File: config.mk
export PLATFORM = asap7
export DESIGN_NAME = kf_choir_verdict
export DESIGN_NICKNAME = d
export VERILOG_FILES = /design/src/rtl/kf_choir_verdict.sv
export SDC_FILE = /design/constraint.sdc
export NUM_CORES = 1
export LEC_CHECK = 0
export BUFFER_PORTS_ARGS = -buffer_cell BUFx4_ASAP7_75t_R
export CAP_MARGIN = 40
export CORE_ASPECT_RATIO = 0.5
export CORE_MARGIN = 1
export CORE_UTILIZATION = 35
export CORNER = BC
export DETAILED_ROUTE_END_ITERATION = 10
export PLACE_DENSITY = 0.52
export SKIP_LAST_GASP = 1
export SYNTH_ARGS = -nofsm -noshare
export SYNTH_HDL_FRONTEND = slang
export SYNTH_SLANG_ARGS = --single-unit
File: constraint.sdc
# times in ps, capacitances in fF
create_clock -name clk -period 405 [get_ports clk]
set_clock_uncertainty 10 [all_clocks]
set_input_delay 81 -clock clk [delete_from_list [all_inputs] [get_ports clk]]
set_output_delay 81 -clock clk [all_outputs]
set_load 2 [all_outputs]
File: src/rtl/kf_choir_verdict.sv
// kf_choir_verdict
//   Consumes the ensemble choir's bit-serial consensus stream, packs result
//   bits LSB-first into WORD_W-bit words behind a small FIFO, and produces one
//   auto-act / escalate verdict per hypervector frame from confidence stats.
//
// Ports
//   clk, rst                      clock, synchronous active-high reset
//   in_valid/in_bit/in_conf/in_last  consensus stream (no backpressure)
//   conf_thresh                   per-bit low-confidence threshold
//   mean_thresh, max_lowconf      verdict escalation thresholds
//   word_valid/ready/data/last    packed word FIFO head
//   verdict_valid/ready           verdict handshake
//   verdict_escalate/mean/min/lowconf/bits  verdict payload
//   overflow, clear_overflow      sticky drop indicator and its clear
//   busy                          frame in progress or verdict outstanding
module kf_choir_verdict #(
   parameter int HV_DIM     = 8192,
   parameter int WORD_W     = 64,
   parameter int CONF_WIDTH = 8,
   parameter int FIFO_DEPTH = 4,
   parameter int CNT_W      = $clog2(HV_DIM+1),
   parameter int SUM_W      = CONF_WIDTH + CNT_W
) (
   input  logic                  clk,
   input  logic                  rst,
   input  logic                  in_valid,
   input  logic                  in_bit,
   input  logic [CONF_WIDTH-1:0] in_conf,
   input  logic                  in_last,
   input  logic [CONF_WIDTH-1:0] conf_thresh,
   input  logic [CONF_WIDTH-1:0] mean_thresh,
   input  logic [CNT_W-1:0]      max_lowconf,
   output logic                  word_valid,
   input  logic                  word_ready,
   output logic [WORD_W-1:0]     word_data,
   output logic                  word_last,
   output logic                  verdict_valid,
   input  logic                  verdict_ready,
   output logic                  verdict_escalate,
   output logic [CONF_WIDTH-1:0] verdict_mean,
   output logic [CONF_WIDTH-1:0] verdict_min,
   output logic [CNT_W-1:0]      verdict_lowconf,
   output logic [CNT_W-1:0]      verdict_bits,
   output logic                  overflow,
   input  logic                  clear_overflow,
   output logic                  busy
);

   localparam int POS_W = $clog2(WORD_W);
   localparam int PTR_W = $clog2(FIFO_DEPTH);
   localparam int DIV_W = $clog2(CONF_WIDTH+1);
   localparam int DW    = SUM_W + CONF_WIDTH;

   // Stream side uses IDLE/ACCUM, verdict side uses IDLE/DIVIDE/VERDICT;
   // the two run independently so a new frame can start while dividing.
   typedef enum logic [1:0] {IDLE, ACCUM, DIVIDE, VERDICT} state_t;

   typedef struct packed {
      logic [SUM_W-1:0]      sum;
      logic [CNT_W-1:0]      cnt;
      logic [CONF_WIDTH-1:0] mn;
      logic [CNT_W-1:0]      low;
      logic                  flag;   // dropped word or truncated frame
      logic [CONF_WIDTH-1:0] mthr;
      logic [CNT_W-1:0]      mlow;
   } snap_t;

   // ---------------- stream side ----------------
   state_t                s_state, s_next;
   logic [POS_W-1:0]      pos;
   logic [WORD_W-1:0]     pack;
   logic [CNT_W-1:0]      bits_acc;
   logic [SUM_W-1:0]      sum_acc;
   logic [CONF_WIDTH-1:0] min_acc;
   logic [CNT_W-1:0]      low_acc;
   logic                  drop_acc;

   logic [CNT_W-1:0]      bits_nx, low_nx;
   logic [SUM_W-1:0]      sum_nx;
   logic [CONF_WIDTH-1:0] min_nx;
   logic [WORD_W-1:0]     word_nx;
   logic                  hit_max, close, trunc, push, low_bit;

   assign bits_nx = bits_acc + CNT_W'(1);
   assign hit_max = (bits_nx == CNT_W'(HV_DIM));
   assign close   = in_valid & (in_last | hit_max);
   assign trunc   = hit_max & ~in_last;
   assign low_bit = (in_conf < conf_thresh);
   assign low_nx  = low_acc + CNT_W'(low_bit);
   assign sum_nx  = sum_acc + SUM_W'(in_conf);
   assign min_nx  = (in_conf < min_acc) ? in_conf : min_acc;
   // pack is zeroed after every push, so bits above pos are already zero
   assign word_nx = pack | (WORD_W'(in_bit) << pos);
   assign push    = in_valid & ((pos == POS_W'(WORD_W-1)) | close);

   // ---------------- word FIFO ----------------
   logic [WORD_W:0]  mem [FIFO_DEPTH];
   logic [PTR_W-1:0] wr_ptr, rd_ptr;
   logic [PTR_W:0]   fcnt;
   logic             full, pop, wr_ok, drop;

   assign full       = (fcnt == (PTR_W+1)'(FIFO_DEPTH));
   assign word_valid = (fcnt != '0);
   assign pop        = word_valid & word_ready;
   // a pop in the same cycle frees the slot, so full+pop still accepts
   assign wr_ok      = push & (~full | pop);
   assign drop       = push & full & ~pop;
   assign word_data  = word_valid ? mem[rd_ptr][WORD_W-1:0] : '0;
   assign word_last  = word_valid & mem[rd_ptr][WORD_W];

   // ---------------- verdict side ----------------
   state_t                v_state, v_next;
   snap_t                 snap;
   logic [SUM_W-1:0]      rem;
   logic [CONF_WIDTH-1:0] quo;
   logic [DIV_W-1:0]      div_i, qbit;
   logic [DW-1:0]         dsh;
   logic                  div_done, take, discard;

   assign div_done = (div_i == DIV_W'(CONF_WIDTH));
   assign qbit     = DIV_W'(CONF_WIDTH-1) - div_i;
   assign dsh      = DW'(snap.cnt) << qbit;
   assign take     = (DW'(rem) >= dsh);
   assign discard  = close & (v_state != IDLE);

   assign verdict_valid = (v_state == VERDICT);
   assign busy          = (s_state == ACCUM) | (v_state != IDLE);

   // ---------------- next-state logic ----------------
   always_comb begin
      s_next = s_state;
      case (s_state)
         IDLE:    if (in_valid && !close) s_next = ACCUM;
         ACCUM:   if (close) s_next = IDLE;
         default: s_next = IDLE;
      endcase
   end

   always_comb begin
      v_next = v_state;
      case (v_state)
         IDLE:    if (close) v_next = DIVIDE;
         // eight compare/subtract steps, then one cycle to form the verdict
         DIVIDE:  if (div_done) v_next = VERDICT;
         VERDICT: if (verdict_ready) v_next = IDLE;
         default: v_next = IDLE;
      endcase
   end

   always_ff @(posedge clk) begin
      if (rst) begin
         s_state <= IDLE;
         v_state <= IDLE;
      end else begin
         s_state <= s_next;
         v_state <= v_next;
      end
   end

   // ---------------- stream accumulators ----------------
   always_ff @(posedge clk) begin
      if (rst) begin
         pos      <= '0;
         pack     <= '0;
         bits_acc <= '0;
         sum_acc  <= '0;
         min_acc  <= '1;
         low_acc  <= '0;
         drop_acc <= 1'b0;
      end else if (in_valid) begin
         if (close) begin
            pos      <= '0;
            pack     <= '0;
            bits_acc <= '0;
            sum_acc  <= '0;
            min_acc  <= '1;
            low_acc  <= '0;
            drop_acc <= 1'b0;
         end else begin
            pos      <= pos + POS_W'(1);
            pack     <= push ? '0 : word_nx;
            bits_acc <= bits_nx;
            sum_acc  <= sum_nx;
            min_acc  <= min_nx;
            low_acc  <= low_nx;
            drop_acc <= drop_acc | drop;
         end
      end
   end

   // ---------------- FIFO storage and pointers ----------------
   always_ff @(posedge clk) begin
      if (wr_ok) mem[wr_ptr] <= {close, word_nx};
   end

   always_ff @(posedge clk) begin
      if (rst) begin
         wr_ptr <= '0;
         rd_ptr <= '0;
         fcnt   <= '0;
      end else begin
         if (wr_ok) wr_ptr <= wr_ptr + PTR_W'(1);
         if (pop)   rd_ptr <= rd_ptr + PTR_W'(1);
         case ({wr_ok, pop})
            2'b10:   fcnt <= fcnt + (PTR_W+1)'(1);
            2'b01:   fcnt <= fcnt - (PTR_W+1)'(1);
            default: fcnt <= fcnt;
         endcase
      end
   end

   // ---------------- snapshot, divider, verdict registers ----------------
   always_ff @(posedge clk) begin
      if (rst) begin
         snap             <= '0;
         rem              <= '0;
         quo              <= '0;
         div_i            <= '0;
         verdict_escalate <= 1'b0;
         verdict_mean     <= '0;
         verdict_min      <= '0;
         verdict_lowconf  <= '0;
         verdict_bits     <= '0;
      end else begin
         case (v_state)
            IDLE: if (close) begin
               // closing bit's own contribution and drop are included
               snap  <= '{sum: sum_nx, cnt: bits_nx, mn: min_nx, low: low_nx,
                          flag: drop_acc | drop | trunc,
                          mthr: mean_thresh, mlow: max_lowconf};
               rem   <= sum_nx;
               quo   <= '0;
               div_i <= '0;
            end
            DIVIDE: begin
               if (!div_done) begin
                  if (take) begin
                     rem <= rem - dsh[SUM_W-1:0];
                     quo <= quo | (CONF_WIDTH'(1) << qbit);
                  end
                  div_i <= div_i + DIV_W'(1);
               end else begin
                  verdict_escalate <= (quo < snap.mthr) | (snap.low > snap.mlow)
                                      | snap.flag;
                  verdict_mean     <= quo;
                  verdict_min      <= snap.mn;
                  verdict_lowconf  <= snap.low;
                  verdict_bits     <= snap.cnt;
               end
            end
            VERDICT: if (verdict_ready) begin
               verdict_escalate <= 1'b0;
               verdict_mean     <= '0;
               verdict_min      <= '0;
               verdict_lowconf  <= '0;
               verdict_bits     <= '0;
            end
            default: ;
         endcase
      end
   end

   // ---------------- sticky overflow ----------------
   always_ff @(posedge clk) begin
      if (rst)                  overflow <= 1'b0;
      else if (drop || discard) overflow <= 1'b1;
      else if (clear_overflow)  overflow <= 1'b0;
   end

endmodule

File: asap7_excerpts/config.mk
# Some lines of asap7/config.mk
# A value set with ?= is a default, which the design's own settings replace.
export DONT_USE_CELLS          = *x1p*_ASAP7* *xp*_ASAP7*
export DONT_USE_CELLS          += SDF* ICG*
export PLACE_DENSITY ?= 0.60
export MIN_ROUTING_LAYER       ?= M2
export MIN_CLK_ROUTING_LAYER   ?= M4
export MAX_ROUTING_LAYER       ?= M7
File: asap7_excerpts/tech.lef
# Some lines of asap7/lef/asap7_tech_1x_201209.lef
LAYER M1
  TYPE ROUTING ;
  DIRECTION VERTICAL ;
  PITCH 0.036 ;
  WIDTH 0.018 ;
END M1
LAYER M2
  TYPE ROUTING ;
  DIRECTION HORIZONTAL ;
  WIDTH 0.018 ;
  PITCH 0.045 0.036 ;
END M2
LAYER M3
  TYPE ROUTING ;
  DIRECTION VERTICAL ;
  PITCH 0.036 ;
  WIDTH 0.018 ;
END M3
LAYER M4
  TYPE ROUTING ;
  DIRECTION HORIZONTAL ;
  PITCH 0.048 ;
  WIDTH 0.024 ;
END M4
LAYER M5
  TYPE ROUTING ;
  DIRECTION VERTICAL ;
  PITCH 0.048 ;
  WIDTH 0.024 ;
END M5
LAYER M6
  TYPE ROUTING ;
  DIRECTION HORIZONTAL ;
  PITCH 0.064 ;
  WIDTH 0.032 ;
END M6
LAYER M7
  TYPE ROUTING ;
  DIRECTION VERTICAL ;
  PITCH 0.064 ;
  WIDTH 0.032 ;
  TYPE ROUTING ;
  DIRECTION VERTICAL ;
END M7
# Some lines of asap7/lef/asap7sc7p5t_28_R_1x_220121a.lef
SITE asap7sc7p5t
  CLASS CORE ;
  SIZE 0.054 BY 0.270 ;
END asap7sc7p5t
File: asap7_excerpts/setRC.tcl
# Some lines of asap7/setRC.tcl
# Resistance in kohm and capacitance in fF, per um of wire. Final timing uses extracted values instead.
set_layer_rc -layer M2 -resistance 4.62311E-02 -capacitance 1.84542E-01
set_layer_rc -layer M3 -resistance 3.63251E-02 -capacitance 1.53955E-01
set_layer_rc -layer M4 -resistance 2.03083E-02 -capacitance 1.89434E-01
set_layer_rc -layer M5 -resistance 1.93005E-02 -capacitance 1.71593E-01
set_layer_rc -layer M6 -resistance 1.18619E-02 -capacitance 1.76146E-01
set_layer_rc -layer M7 -resistance 1.25311E-02 -capacitance 1.47030E-01
set_wire_rc -signal -resistance 3.23151E-02 -capacitance 1.73323E-01
set_wire_rc -clock -resistance 5.13971E-02 -capacitance 1.44549E-01
File: asap7_excerpts/cells.lib
/* Parts of the Liberty data used for synthesis and timing (excerpt, values as in the source).
   Cells: for some kinds of gate, the type with the most total area after synthesis (run 1). Some
   cells of the worst setup path after synthesis (run 1) are included. Delay tables are given for
   some arcs of that path. All files have the units and conditions of the first. Everything else is
   left out. */
/* asap7/lib/NLDM/asap7sc7p5t_AO_RVT_FF_nldm_211120.lib.gz */
library (asap7sc7p5t_AO_RVT_FF_nldm_211120) {
  delay_model : table_lookup;
  capacitive_load_unit (1,ff);
  leakage_power_unit : "1pW";
  time_unit : "1ps";
  voltage_unit : "1V";
  nom_temperature : 0;
  nom_voltage : 0.77;
  operating_conditions (PVT_0P77V_0C) {
    process : 1;
    temperature : 0;
    voltage : 0.77;
  }
  lu_table_template (delay_template_7x7_x1) {
    variable_1 : input_net_transition;
    variable_2 : total_output_net_capacitance;
  }
  cell (AOI21x1_ASAP7_75t_R) {
    area : 0.11664;
    pin (Y) {
      direction : output;
      function : "(!A1 * !B) + (!A2 * !B)";
      timing () {
        related_pin : "A2";
        timing_sense : negative_unate;
        timing_type : combinational;
        cell_rise (delay_template_7x7_x1) {
          index_1 ("5, 10, 20, 40, 80, 160, 320");
          index_2 ("0.36, 0.72, 1.44, 2.88, 5.76, 11.52, 23.04");
          values ( \
            "6.61904, 7.57595, 9.43794, 13.1391, 20.4504, 35.0378, 64.2007", \
            "7.76555, 8.77546, 10.6628, 14.3608, 21.6687, 36.3202, 65.4578", \
            "9.39493, 10.5845, 12.7651, 16.7629, 24.143, 38.7732, 67.8957", \
            "11.7534, 13.1869, 15.8286, 20.4805, 28.7235, 43.594, 72.5818", \
            "15.2158, 17.0023, 20.3459, 26.1667, 36.0269, 52.7429, 82.5106", \
            "20.6427, 22.9044, 27.1395, 34.3163, 46.5634, 66.3428, 100.886", \
            "29.273, 32.1719, 37.6842, 47.0505, 62.379, 87.3435, 128.041" \
          );
        }
      }
    }
    pin (A1) {
      direction : input;
      capacitance : 1.23979;
      rise_capacitance : 1.22328;
      fall_capacitance : 1.23979;
    }
    pin (A2) {
      direction : input;
      capacitance : 1.08977;
      rise_capacitance : 1.08884;
      fall_capacitance : 1.08977;
    }
    pin (B) {
      direction : input;
      capacitance : 1.24162;
      rise_capacitance : 1.24162;
      fall_capacitance : 1.23913;
    }
  }
}
/* asap7/lib/NLDM/asap7sc7p5t_INVBUF_RVT_FF_nldm_220122.lib.gz */
library (asap7sc7p5t_INVBUF_RVT_FF_nldm_211120) {
  cell (BUFx2_ASAP7_75t_R) {
    area : 0.0729;
    leakage_power () {
      value : 86.9786;
    }
    pin (Y) {
      direction : output;
      function : "A";
    }
    pin (A) {
      direction : input;
      capacitance : 0.577042;
      rise_capacitance : 0.577042;
      fall_capacitance : 0.576706;
    }
  }
  cell (INVx1_ASAP7_75t_R) {
    area : 0.04374;
    leakage_power () {
      value : 32.6162;
    }
    pin (Y) {
      direction : output;
      function : "!A";
    }
    pin (A) {
      direction : input;
      capacitance : 0.683716;
      rise_capacitance : 0.683678;
      fall_capacitance : 0.683716;
    }
  }
}
/* asap7/lib/NLDM/asap7sc7p5t_OA_RVT_FF_nldm_211120.lib.gz */
library (asap7sc7p5t_OA_RVT_FF_nldm_211120) {
  cell (OA21x2_ASAP7_75t_R) {
    area : 0.10206;
    leakage_power () {
      value : 118.393;
    }
    pin (Y) {
      direction : output;
      function : "(A1 * B) + (A2 * B)";
    }
    pin (A1) {
      direction : input;
      capacitance : 0.618357;
      rise_capacitance : 0.61012;
      fall_capacitance : 0.618357;
    }
    pin (A2) {
      direction : input;
      capacitance : 0.64849;
      rise_capacitance : 0.64849;
      fall_capacitance : 0.648421;
    }
    pin (B) {
      direction : input;
      capacitance : 0.636321;
      rise_capacitance : 0.636321;
      fall_capacitance : 0.629252;
    }
  }
}
/* asap7/lib/NLDM/asap7sc7p5t_SIMPLE_RVT_FF_nldm_211120.lib.gz */
library (asap7sc7p5t_SIMPLE_RVT_FF_nldm_250407) {
  lu_table_template (delay_template_7x7) {
    variable_1 : input_net_transition;
    variable_2 : total_output_net_capacitance;
  }
  cell (AND3x1_ASAP7_75t_R) {
    area : 0.08748;
    pin (Y) {
      direction : output;
      function : "(A * B * C)";
      timing () {
        related_pin : "C";
        timing_sense : positive_unate;
        timing_type : combinational;
        cell_fall (delay_template_7x7) {
          index_1 ("5, 10, 20, 40, 80, 160, 320");
          index_2 ("0.72, 1.44, 2.88, 5.76, 11.52, 23.04, 46.08");
          values ( \
            "11.4215, 13.3751, 16.9057, 23.6723, 37.0274, 63.6743, 116.904", \
            "13.1027, 15.0537, 18.5917, 25.3606, 38.7264, 65.3638, 118.613", \
            "15.9746, 17.9579, 21.5274, 28.2997, 41.6746, 68.3109, 121.508", \
            "20.0091, 22.0642, 25.6933, 32.5355, 45.9396, 72.5796, 125.792", \
            "25.5281, 27.711, 31.4229, 38.2771, 51.6962, 78.3985, 131.616", \
            "33.1798, 35.5966, 39.5165, 46.4319, 59.8208, 86.5019, 139.816", \
            "44.1841, 46.9954, 51.2825, 58.402, 71.8316, 98.5371, 151.861" \
          );
        }
      }
    }
    pin (A) {
      direction : input;
      capacitance : 0.653322;
      rise_capacitance : 0.652422;
      fall_capacitance : 0.653322;
    }
    pin (B) {
      direction : input;
      capacitance : 0.612447;
      rise_capacitance : 0.612447;
      fall_capacitance : 0.601276;
    }
    pin (C) {
      direction : input;
      capacitance : 0.645417;
      rise_capacitance : 0.645417;
      fall_capacitance : 0.633478;
    }
  }
  cell (NAND2x1_ASAP7_75t_R) {
    area : 0.08748;
    cell_leakage_power : 73.0228;
    leakage_power () {
      value : 73.0228;
    }
    pin (Y) {
      direction : output;
      function : "(!A) + (!B)";
    }
    pin (A) {
      direction : input;
      capacitance : 1.07898;
      rise_capacitance : 1.07898;
      fall_capacitance : 1.04531;
    }
    pin (B) {
      direction : input;
      capacitance : 1.08055;
      rise_capacitance : 1.07894;
      fall_capacitance : 1.08055;
    }
  }
}
/* asap7/lib/NLDM/asap7sc7p5t_SEQ_RVT_FF_nldm_220123.lib */
library (asap7sc7p5t_SEQ_RVT_FF_nldm_220123) {
  cell (DFFHQNx1_ASAP7_75t_R) {
    area : 0.2916;
    leakage_power () {
      value : 150.698;
    }
    pin (QN) {
      direction : output;
      function : "IQN";
    }
    pin (CLK) {
      direction : input;
      capacitance : 0.52201;
      rise_capacitance : 0.517449;
      fall_capacitance : 0.52201;
    }
    pin (D) {
      direction : input;
      capacitance : 0.62135;
      rise_capacitance : 0.62135;
      fall_capacitance : 0.619256;
    }
    ff (IQN,IQNN) {
      clocked_on : "CLK";
      next_state : "!D";
    }
  }
}
### The excerpt's cells in the synthesized netlist (run 1)

Instances and area:

| cell | count | area of all instances (um2) |
|---|---|---|
| DFFHQNx1 | 540 | 157.464 |
| NAND2x1 | 517 | 45.227 |
| OA21x2 | 426 | 43.478 |
| INVx1 | 368 | 16.096 |
| BUFx2 | 214 | 15.601 |
| AND3x1 | 67 | 5.861 |
| AOI21x1 | 38 | 4.432 |
| types not in the excerpt (35) | 1177 | 134.049 |
| all cells | 3347 | 422.208 |

### Worst setup path after synthesis (run 1), arc by arc

OpenSTA, ideal clock, no wires.

| start of the path | value |
|---|---|
| path kind | register to register |
| clock arrival at the launching flip-flop | 0.0 ps |

Arc by arc:

| cell | timing arc | edge in and out | input slew (ps) | fanout | output load (fF) | arc delay (ps) | arrival at the output (ps) |
|---|---|---|---|---|---|---|---|
| DFFHQNx1 | CLK->QN | rise->rise | 0.0 | 6 | 3.05 | 41.5 | 41.5 |
| INVx1 | A->Y | rise->fall | 26.8 | 7 | 3.39 | 17.2 | 58.7 |
| BUFx2 | A->Y | fall->fall | 22.1 | 10 | 5.33 | 24.1 | 82.8 |
| AND2x2 | B->Y | fall->fall | 16.5 | 7 | 4.81 | 22.4 | 105.3 |
| NAND2x1 | A->Y | fall->rise | 15.7 | 2 | 2.76 | 16.9 | 122.2 |
| FAx1 | B->CON | rise->fall | 22.7 | 4 | 3.15 | 27.4 | 149.6 |
| AND3x1 | C->Y | fall->fall | 39.9 | 1 | 0.99 | 20.7 | 170.4 |
| OA221x2 | C->Y | fall->fall | 8.2 | 1 | 0.53 | 17.1 | 187.4 |
| AO221x1 | C->Y | fall->fall | 7.8 | 3 | 2.91 | 28.5 | 216.0 |
| OA21x2 | A2->Y | fall->fall | 19.3 | 1 | 0.98 | 20.3 | 236.2 |
| OA31x2 | A2->Y | fall->fall | 7.1 | 4 | 3.49 | 20.8 | 257.0 |
| OA21x2 | A1->Y | fall->fall | 14.8 | 3 | 1.88 | 19.9 | 276.9 |
| OR4x1 | B->Y | fall->fall | 9.2 | 1 | 1.15 | 26.2 | 303.1 |
| AO31x2 | A3->Y | fall->fall | 12.3 | 7 | 5.17 | 22.0 | 325.1 |
| BUFx3 | A->Y | fall->fall | 15.8 | 10 | 10.52 | 23.9 | 349.0 |
| AOI21x1 | A2->Y | fall->rise | 20.4 | 1 | 0.56 | 10.1 | 359.1 |
| OA31x2 | B1->Y | rise->rise | 12.9 | 1 | 0.62 | 21.2 | 380.2 |

| at the end point | value |
|---|---|
| arrival time | 380.2 ps |
| required time | 379.8 ps |
| path slack | -0.4 ps |

==> reports/qor.yml, run 1 <==
outcome: "finished, final reports clean"
required_ps: 454
crit_path_start_kind: "flop"
swShare: 0.2922
nets: 3492
p_int_mw: 5.364
ys_seq_area_frac: 0.3730
worstPathArrival_ps: 444
syn_area_um2: 422.2
ys_types: 42
hold_slack_ps: 19.91
grt_pass1_wl_um: 14750
async_flop_share: 0
cts.sinks: 540
cap_violations: 0
worstRegToRegCells: 17
setup_viol: 0
slew_viol_final: 0
grt_max_degree: 67
period_share: 0.9747
clkSlewWorstSetupHoldPaths_ps: 25
whs_path_depth: 2
power_frac_comb: 0.362
grt.busiest_layer: "M2"
cts_hold_buffers: 0
ant_nets: 0
io_buffers: 159
initial_core_util: 0.3540
clkPwrFrac: 0.242
syn-num-nets: 3396
rows: 90
cts_tree: "done"
grtUsageTotal: 0.08424
m4_usage: 0.01404
ys_warn_count: 1
num-fill-cells: 5657
grt_pass1_vias: 26223
areaGrowthSynthToFinish_pct: 8.823
worstPathMaxFanout: 7
fmax_mhz: 2533
die_h_um: 26.56
post_drt_wl_per_cell_um: 2.668
io-pin-count: 160
syn_avg_cell_area_um2: 0.1261
insertion_delay_ps: 71
finalWorstSetupSlack_ps: 10.26
power_density_nw_per_um2: 16500
die_w_um: 51.12
dp_worst_setup_slack_ps: 14.76
slew_headroom: 0.5419
drc: 0
clock_path_buffers: 3
hold_class: "primary input to flop"
via_count: 29459
rsz0062_at_grt: "true"
dieArea_um2: 1358
final_common_cell: "DFFHQNx1"
seqPwrFrac: 0.396
ys.flop_type: "DFFHQNx1"
viasPerCell: 7.983
htreeDepth: 1
antenna_cells: 0
dp_hpwl_um: 6770
multi_input_area_um2: 231.0
end_kind: "flop"
initialDrtViolationCount: 558
gp_congestion: 0.5582
final_hold_viol_count: 0
drt_wl_total_um: 9846
period_needed_ps: 394.7
syn_inst: 3347
drive_gt1_frac: 0.4036
cts_buffers: 27
most-common-layout-cells: "538 x DFFHQNx1, 514 x NAND2x1, 426 x OA21x2, 367 x INVx1, 292 x OA211x2"
ff_latch_area_um2: 157.5
first_pass_iters: 4
path_class: "flop to flop"
core_region_area_um2: 1193
p_sw_mw: 2.215
grt_util_m2: 0.2107
m3_usage: 0.1714
p_leak_nw: 315.0
grt_remaining_overflow: 0
synth_seq_cells: 540
worst_slew_pin_slew_ps: 146.6
cts-root-buf: "BUFx16f"
irDropWorstVdd_mv: 6.357
## cells by family (layout without fill, tap and decap cells)
group / Yosys count / count (layout) / synth area share
adders and majority gates: 37 / 37 / 0.01202
and+or+nand+nor: 1031 / 1031 / 0.2193
buffers and inverters: 609 / 726 / 0.08115
AOI/OAI and AO/OA: 1057 / 1057 / 0.2869
DFF: 540 / 540 / 0.3730
xor gates and xnor gates: 73 / 73 / 0.02773
## worst paths after layout
check / from / to / slack (ps)
worst min-delay path: max_lowconf[7] / snap[7]$_SDFFE_PP0P_ / 20
worst max-delay path: div_i[1]$_SDFFE_PP0P_ / quo[6]$_SDFFE_PP0P_ / 10
worst max register to register: div_i[1]$_SDFFE_PP0P_ / quo[6]$_SDFFE_PP0P_ / 10
worst min register to register: drop_acc$_SDFFE_PP0P_ / drop_acc$_SDFFE_PP0P_ / 26
## cell type report
type                       instances  share of cell area
multi-input combinational       2198              0.5028
clock buffer                      42             0.03123
timing repair buffer             307             0.07019
sequential                       540              0.3428
clock inverter                     8            0.003395
inverter                         369             0.03519
tap                              226             0.01434
## synthesized netlist by cell type, types with 13 or more instances
cell type	instances	share of area
AO32x1	14	0.0039
BUFx2	214	0.037
OAI22x1	51	0.018
AO21x1	73	0.015
OR3x1	117	0.024
DFFHQNx1	540	0.37
AO221x1	13	0.0045
AOI21x1	38	0.010
INVx1	368	0.038
NAND2x1	517	0.11
OA21x2	426	0.10
OAI21x1	90	0.025
AND3x1	67	0.014
NOR2x1	101	0.021
OR4x1	18	0.0044
XNOR2x2	58	0.022
AND4x1	13	0.0031
MAJx2	34	0.011
OA211x2	292	0.081
BUFx3	22	0.0046
AND2x2	123	0.025
OR2x2	43	0.0089
XOR2x2	15	0.0057
## metrics by stage
step                total power [mW]  cells  TNS, ps  area (µm²)    util
floorplan                      5.216   3347        0       422.2       -
global placement               5.813   3619        0       441.1  0.3698
detailed placement             5.821   3620        0       441.4  0.3701
CTS                            7.626   3670        0       457.3  0.3834
global route                   7.820   3690   -1.791       459.5  0.3852
finish                         7.580   3690        0       459.5  0.3852
## power by group through the flow
stage | sequential (mW) | combinational [mW] | clock, mW
final | 3.00 | 2.74 | 1.84
after detailed placement | 3.08 | 2.74 | 0
after global placement | 3.08 | 2.73 | 0
after global routing | 3.02 | 2.88 | 1.92
after CTS | 3.01 | 2.75 | 1.86
after floorplan | 3.04 | 2.18 | 0
## sequential cells by signal, indices dropped and copies added (netlist names), 4 cells and up, named ones only
register,count
quo,8
verdict_mean,8
min_acc,8
pack,64
bits_acc,14
verdict_lowconf,14
verdict_bits,14
verdict_min,8
snap,59
mem,260
pos,6
div_i,4
low_acc,14
sum_acc,22
rem,22
## metal layers
layer,vias up,wire (µm)
M4,213,518
M6,0,0
M1,11500,-
M3,1067,4764
M2,16679,4350
M7,-,0
M5,0,212
## worst max-delay path, cell delays in order (launching register included)
cell	delay, ps
DFFHQNx1	44
BUFx3	20
NOR3x1	13
AND3x1	19
NAND2x1	14
FAx1	19
AND3x1	18
OA221x2	18
AO221x1	28
OA31x2	20
OA31x2	18
OA21x2	20
OR4x1	31
AO31x2	20
BUFx6f	17
BUFx6f	15
OR3x1	22
AOI21x1	9
## timing repair
action,CTS,global route
setup endpoints to repair,0,18
gates resized for setup,0,10
setup buffers,0,19
Note: power is estimated with default switching activity, not from simulation.
==> inputs of run 2 (changes only) <==
- CORE_ASPECT_RATIO: 0.5 -> not set
- PLACE_DENSITY: 0.52 -> 0.51
- clock period: 405 -> 380 ps (I/O delays scaled with it)
==> run 2 against run 1 <==
Against the previous run: the run now ends with negative setup slack unresolved; first-iteration DRC count shrank 6.1%; via count shrank 1.1%; total power grew 4.2%; cell count grew 5.0%; clock power shrank 6%; sequential power grew 6.7%; utilization grew 0.59 points; critical path type unchanged.
==> reports/qor.yml, run 2 (same netlist as run 1, synthesis figures left out) <==
initial_core_util: 0.3524  # was 0.3540
grt_max_degree: 104  # was 67
num-fill-cells: 5777  # was 5,657
cpPeakStageDelay_ps: 47  # was 44 ps
end_kind: "flop"  # unchanged
crit_path_start_kind: "flop"  # unchanged
drc: 0  # unchanged
slew_viol_final: 0  # unchanged
path_cells: "BUFx6f, BUFx12f, NAND2x1, OA211x2, OR3x1, AO32x1, XNOR2x2, OR2x2, OR4x1, OR4x1, AO31x2, BUFx6f, OR4x1, NAND3x1"  # was BUFx3, NOR3x1, AND3x1, NAND2x1, FAx1, AND3x1, OA221x2, AO221x1, OA31x2, OA31x2, OA21x2, OR4x1, AO31x2, BUFx6f, BUFx6f, OR3x1, AOI21x1
cts.sinks: 540  # unchanged
io_buffers: 159  # unchanged
worst_slew_pin_slew_ps: 145.0  # was 146.6 ps
final_hold_viol_count: 0  # unchanged
drive_gt1_frac: 0.4195  # was 0.4036
ant_nets: 0  # unchanged
cp_common_cell: "OR4x1"
die_w_um: 36.73  # was 51.12 µm
worstPathArrival_ps: 450  # was 444 ps
clock_path_buffers: 3  # unchanged
grt_remaining_overflow: 0  # unchanged
irDropWorstVdd_mv: 6.010  # was 6.357 mV
finalWorstSetupSlack_ps: -11.29  # was 10.26 ps
io-pin-count: 160  # unchanged
antenna_cells: 0  # unchanged
dieArea_um2: 1349  # was 1358 µm²
initialDrtViolationCount: 524  # was 558
largest_register_ffs: 260  # unchanged
post_drt_wl_per_cell_um: 2.525  # was 2.668 µm
largestRegisters: "mem x260, pack x64, snap x59"  # unchanged
cts_tree: "done"  # unchanged
crit_start: "div_i[1]$_SDFFE_PP0P_"  # unchanged
cts-root-buf: "BUFx8"  # was BUFx16f
dp_hpwl_um: 6908  # was 6770 µm
gp_congestion: 0.5576  # was 0.5582
fin_setup_tns_ps: -217.7  # was 0 ps
min-delay-start: "max_lowconf[4]"  # was max_lowconf[7]
cp_slowest_cell: "DFFHQNx1"  # unchanged
hold_slack_ps: 6.491  # was 19.91 ps
hold_class: "primary input to flop"  # unchanged
period_needed_ps: 391.3  # was 394.7 ps
final_area_um2: 468.6  # was 459.5 µm²
areaGrowthSynthToFinish_pct: 10.98  # was 8.823%
grt_pass1_wl_um: 14610  # was 14,750 µm
worstPathMaxFanout: 10  # was 7
drt_wl_total_um: 9783  # was 9846 µm
worstRegToRegCells: 14  # was 17
path_class: "flop to flop"  # unchanged
cap_violations: 0  # unchanged
core_region_area_um2: 1198  # was 1193 µm²
viasPerCell: 7.522  # was 7.983
final_common_cell: "DFFHQNx1"  # unchanged
required_ps: 439  # was 454 ps
first_pass_iters: 6  # was 4
power_density_nw_per_um2: 16850  # was 16,500 nW/µm²
fmax_mhz: 2556  # was 2533 MHz
nets: 3579  # was 3,492
clkSlewWorstSetupHoldPaths_ps: 18  # was 25 ps
setup_viol: 29  # was 0
most-common-layout-cells: "539 x DFFHQNx1, 510 x NAND2x1, 426 x OA21x2, 364 x INVx1, 292 x OA211x2"  # was 538 x DFFHQNx1, 514 x NAND2x1, 426 x OA21x2, 367 x INVx1, 292 x OA211x2
period_share: 1.030  # was 0.9747
top_register: "mem"  # unchanged
insertion_delay_ps: 83  # was 71 ps
place_area_um2: 452.0  # was 441.4 µm²
violations: "negative setup slack"
rows: 128  # was 90
outcome: "complete, but fails checks"  # was finished, final reports clean
worstReg2RegStart: "div_i[1]$_SDFFE_PP0P_"  # unchanged
grt_pass1_vias: 25690  # was 26,223
htreeDepth: 1  # unchanged
cts_buffers: 30  # was 27
rsz0062_at_grt: "true"  # unchanged
p_leak_nw: 324.2  # was 315.0 nW
slew_headroom: 0.5468  # was 0.5419
via_count: 29148  # was 29,459
whs_path_depth: 2  # unchanged
die_h_um: 36.73  # was 26.56 µm
grtUsageTotal: 0.08404  # was 0.08424
## run 2: cell types whose count changed in the layout (fill, tap and decap cells not counted), moves of 3 or more
cell / change
BUFx24: -24
NAND2x1: -4
BUFx4f: +4
NAND2x2: +4
INVx1: -3
INVx5: +4
BUFx3: +62
BUFx16f: +25
BUFx6f: +10
BUFx8: +3
BUFx2: +7
## run 2: power by group
part	total [mW]	leakage (nW)	internal, mW	switching [mW]
combinational	2.97	228	1.76	1.20
clock	1.73	12.7	0.901	0.830
sequential	3.20	83.0	2.86	0.344
total	7.90	324	5.52	2.38
## run 2: metal layers
metal,track usage,part of all wire,routed length (µm),up-vias
M1,-,-,-,11678
M2,0.2052,0.44,4287,16482
M3,0.1771,0.50,4904,863
M4,0.01231,0.041,403,125
M5,0.01099,0.019,188,0
M6,0,0,0,0
M7,0,0,0,-
## run 2: final timing paths
path / endpoint / slack [ps]
max: rem[17]$_SDFFE_PP0P_ / -11
min: snap[4]$_SDFFE_PP0P_ / 6
max reg2reg: rem[17]$_SDFFE_PP0P_ / -11
min reg2reg: s_state[0]$_SDFFE_PP0P_ / 28
## run 2: stage by stage
stage	power, mW	cells	worst slack (ps)	util
floorplan	5.560	3347	-6.504	-
global placement	6.233	3794	-9.672	0.3770
detailed placement	6.240	3795	-10.55	0.3773
CTS	7.947	3867	-9.999	0.3901
global route	8.152	3875	-18.82	0.3911
finish	7.897	3875	-11.29	0.3911
## run 2: final cells by class
class	count	area, µm²	share of cell area
timing repair buffer	391	40.68	0.08682
multi-input combinational	2198	231.3	0.4936
clock buffer	44	11.68	0.02492
clock inverter	12	1.793	0.003827
inverter	369	16.27	0.03473
sequential	540	157.5	0.3361
tap	321	9.360	0.01998
## run 2: critical path: cells and delay by family, from the launching register on
kind	cells	cell delay (ps)
buffers and inverters	3	57
and+or+nand+nor	7	152
xor gates and xnor gates	1	22
DFF	1	47
AOI/OAI and AO/OA	3	84
## run 2: timing repair
item / in CTS / in global routing
endpoints found under the hold margin: 7 / 0
gates resized for setup: 14 / 5
setup buffers: 8 / 7
endpoints found under the setup margin: 29 / 78
cloned: 1 / 1
pin swaps: 13 / 15
hold buffers: 7 / 0
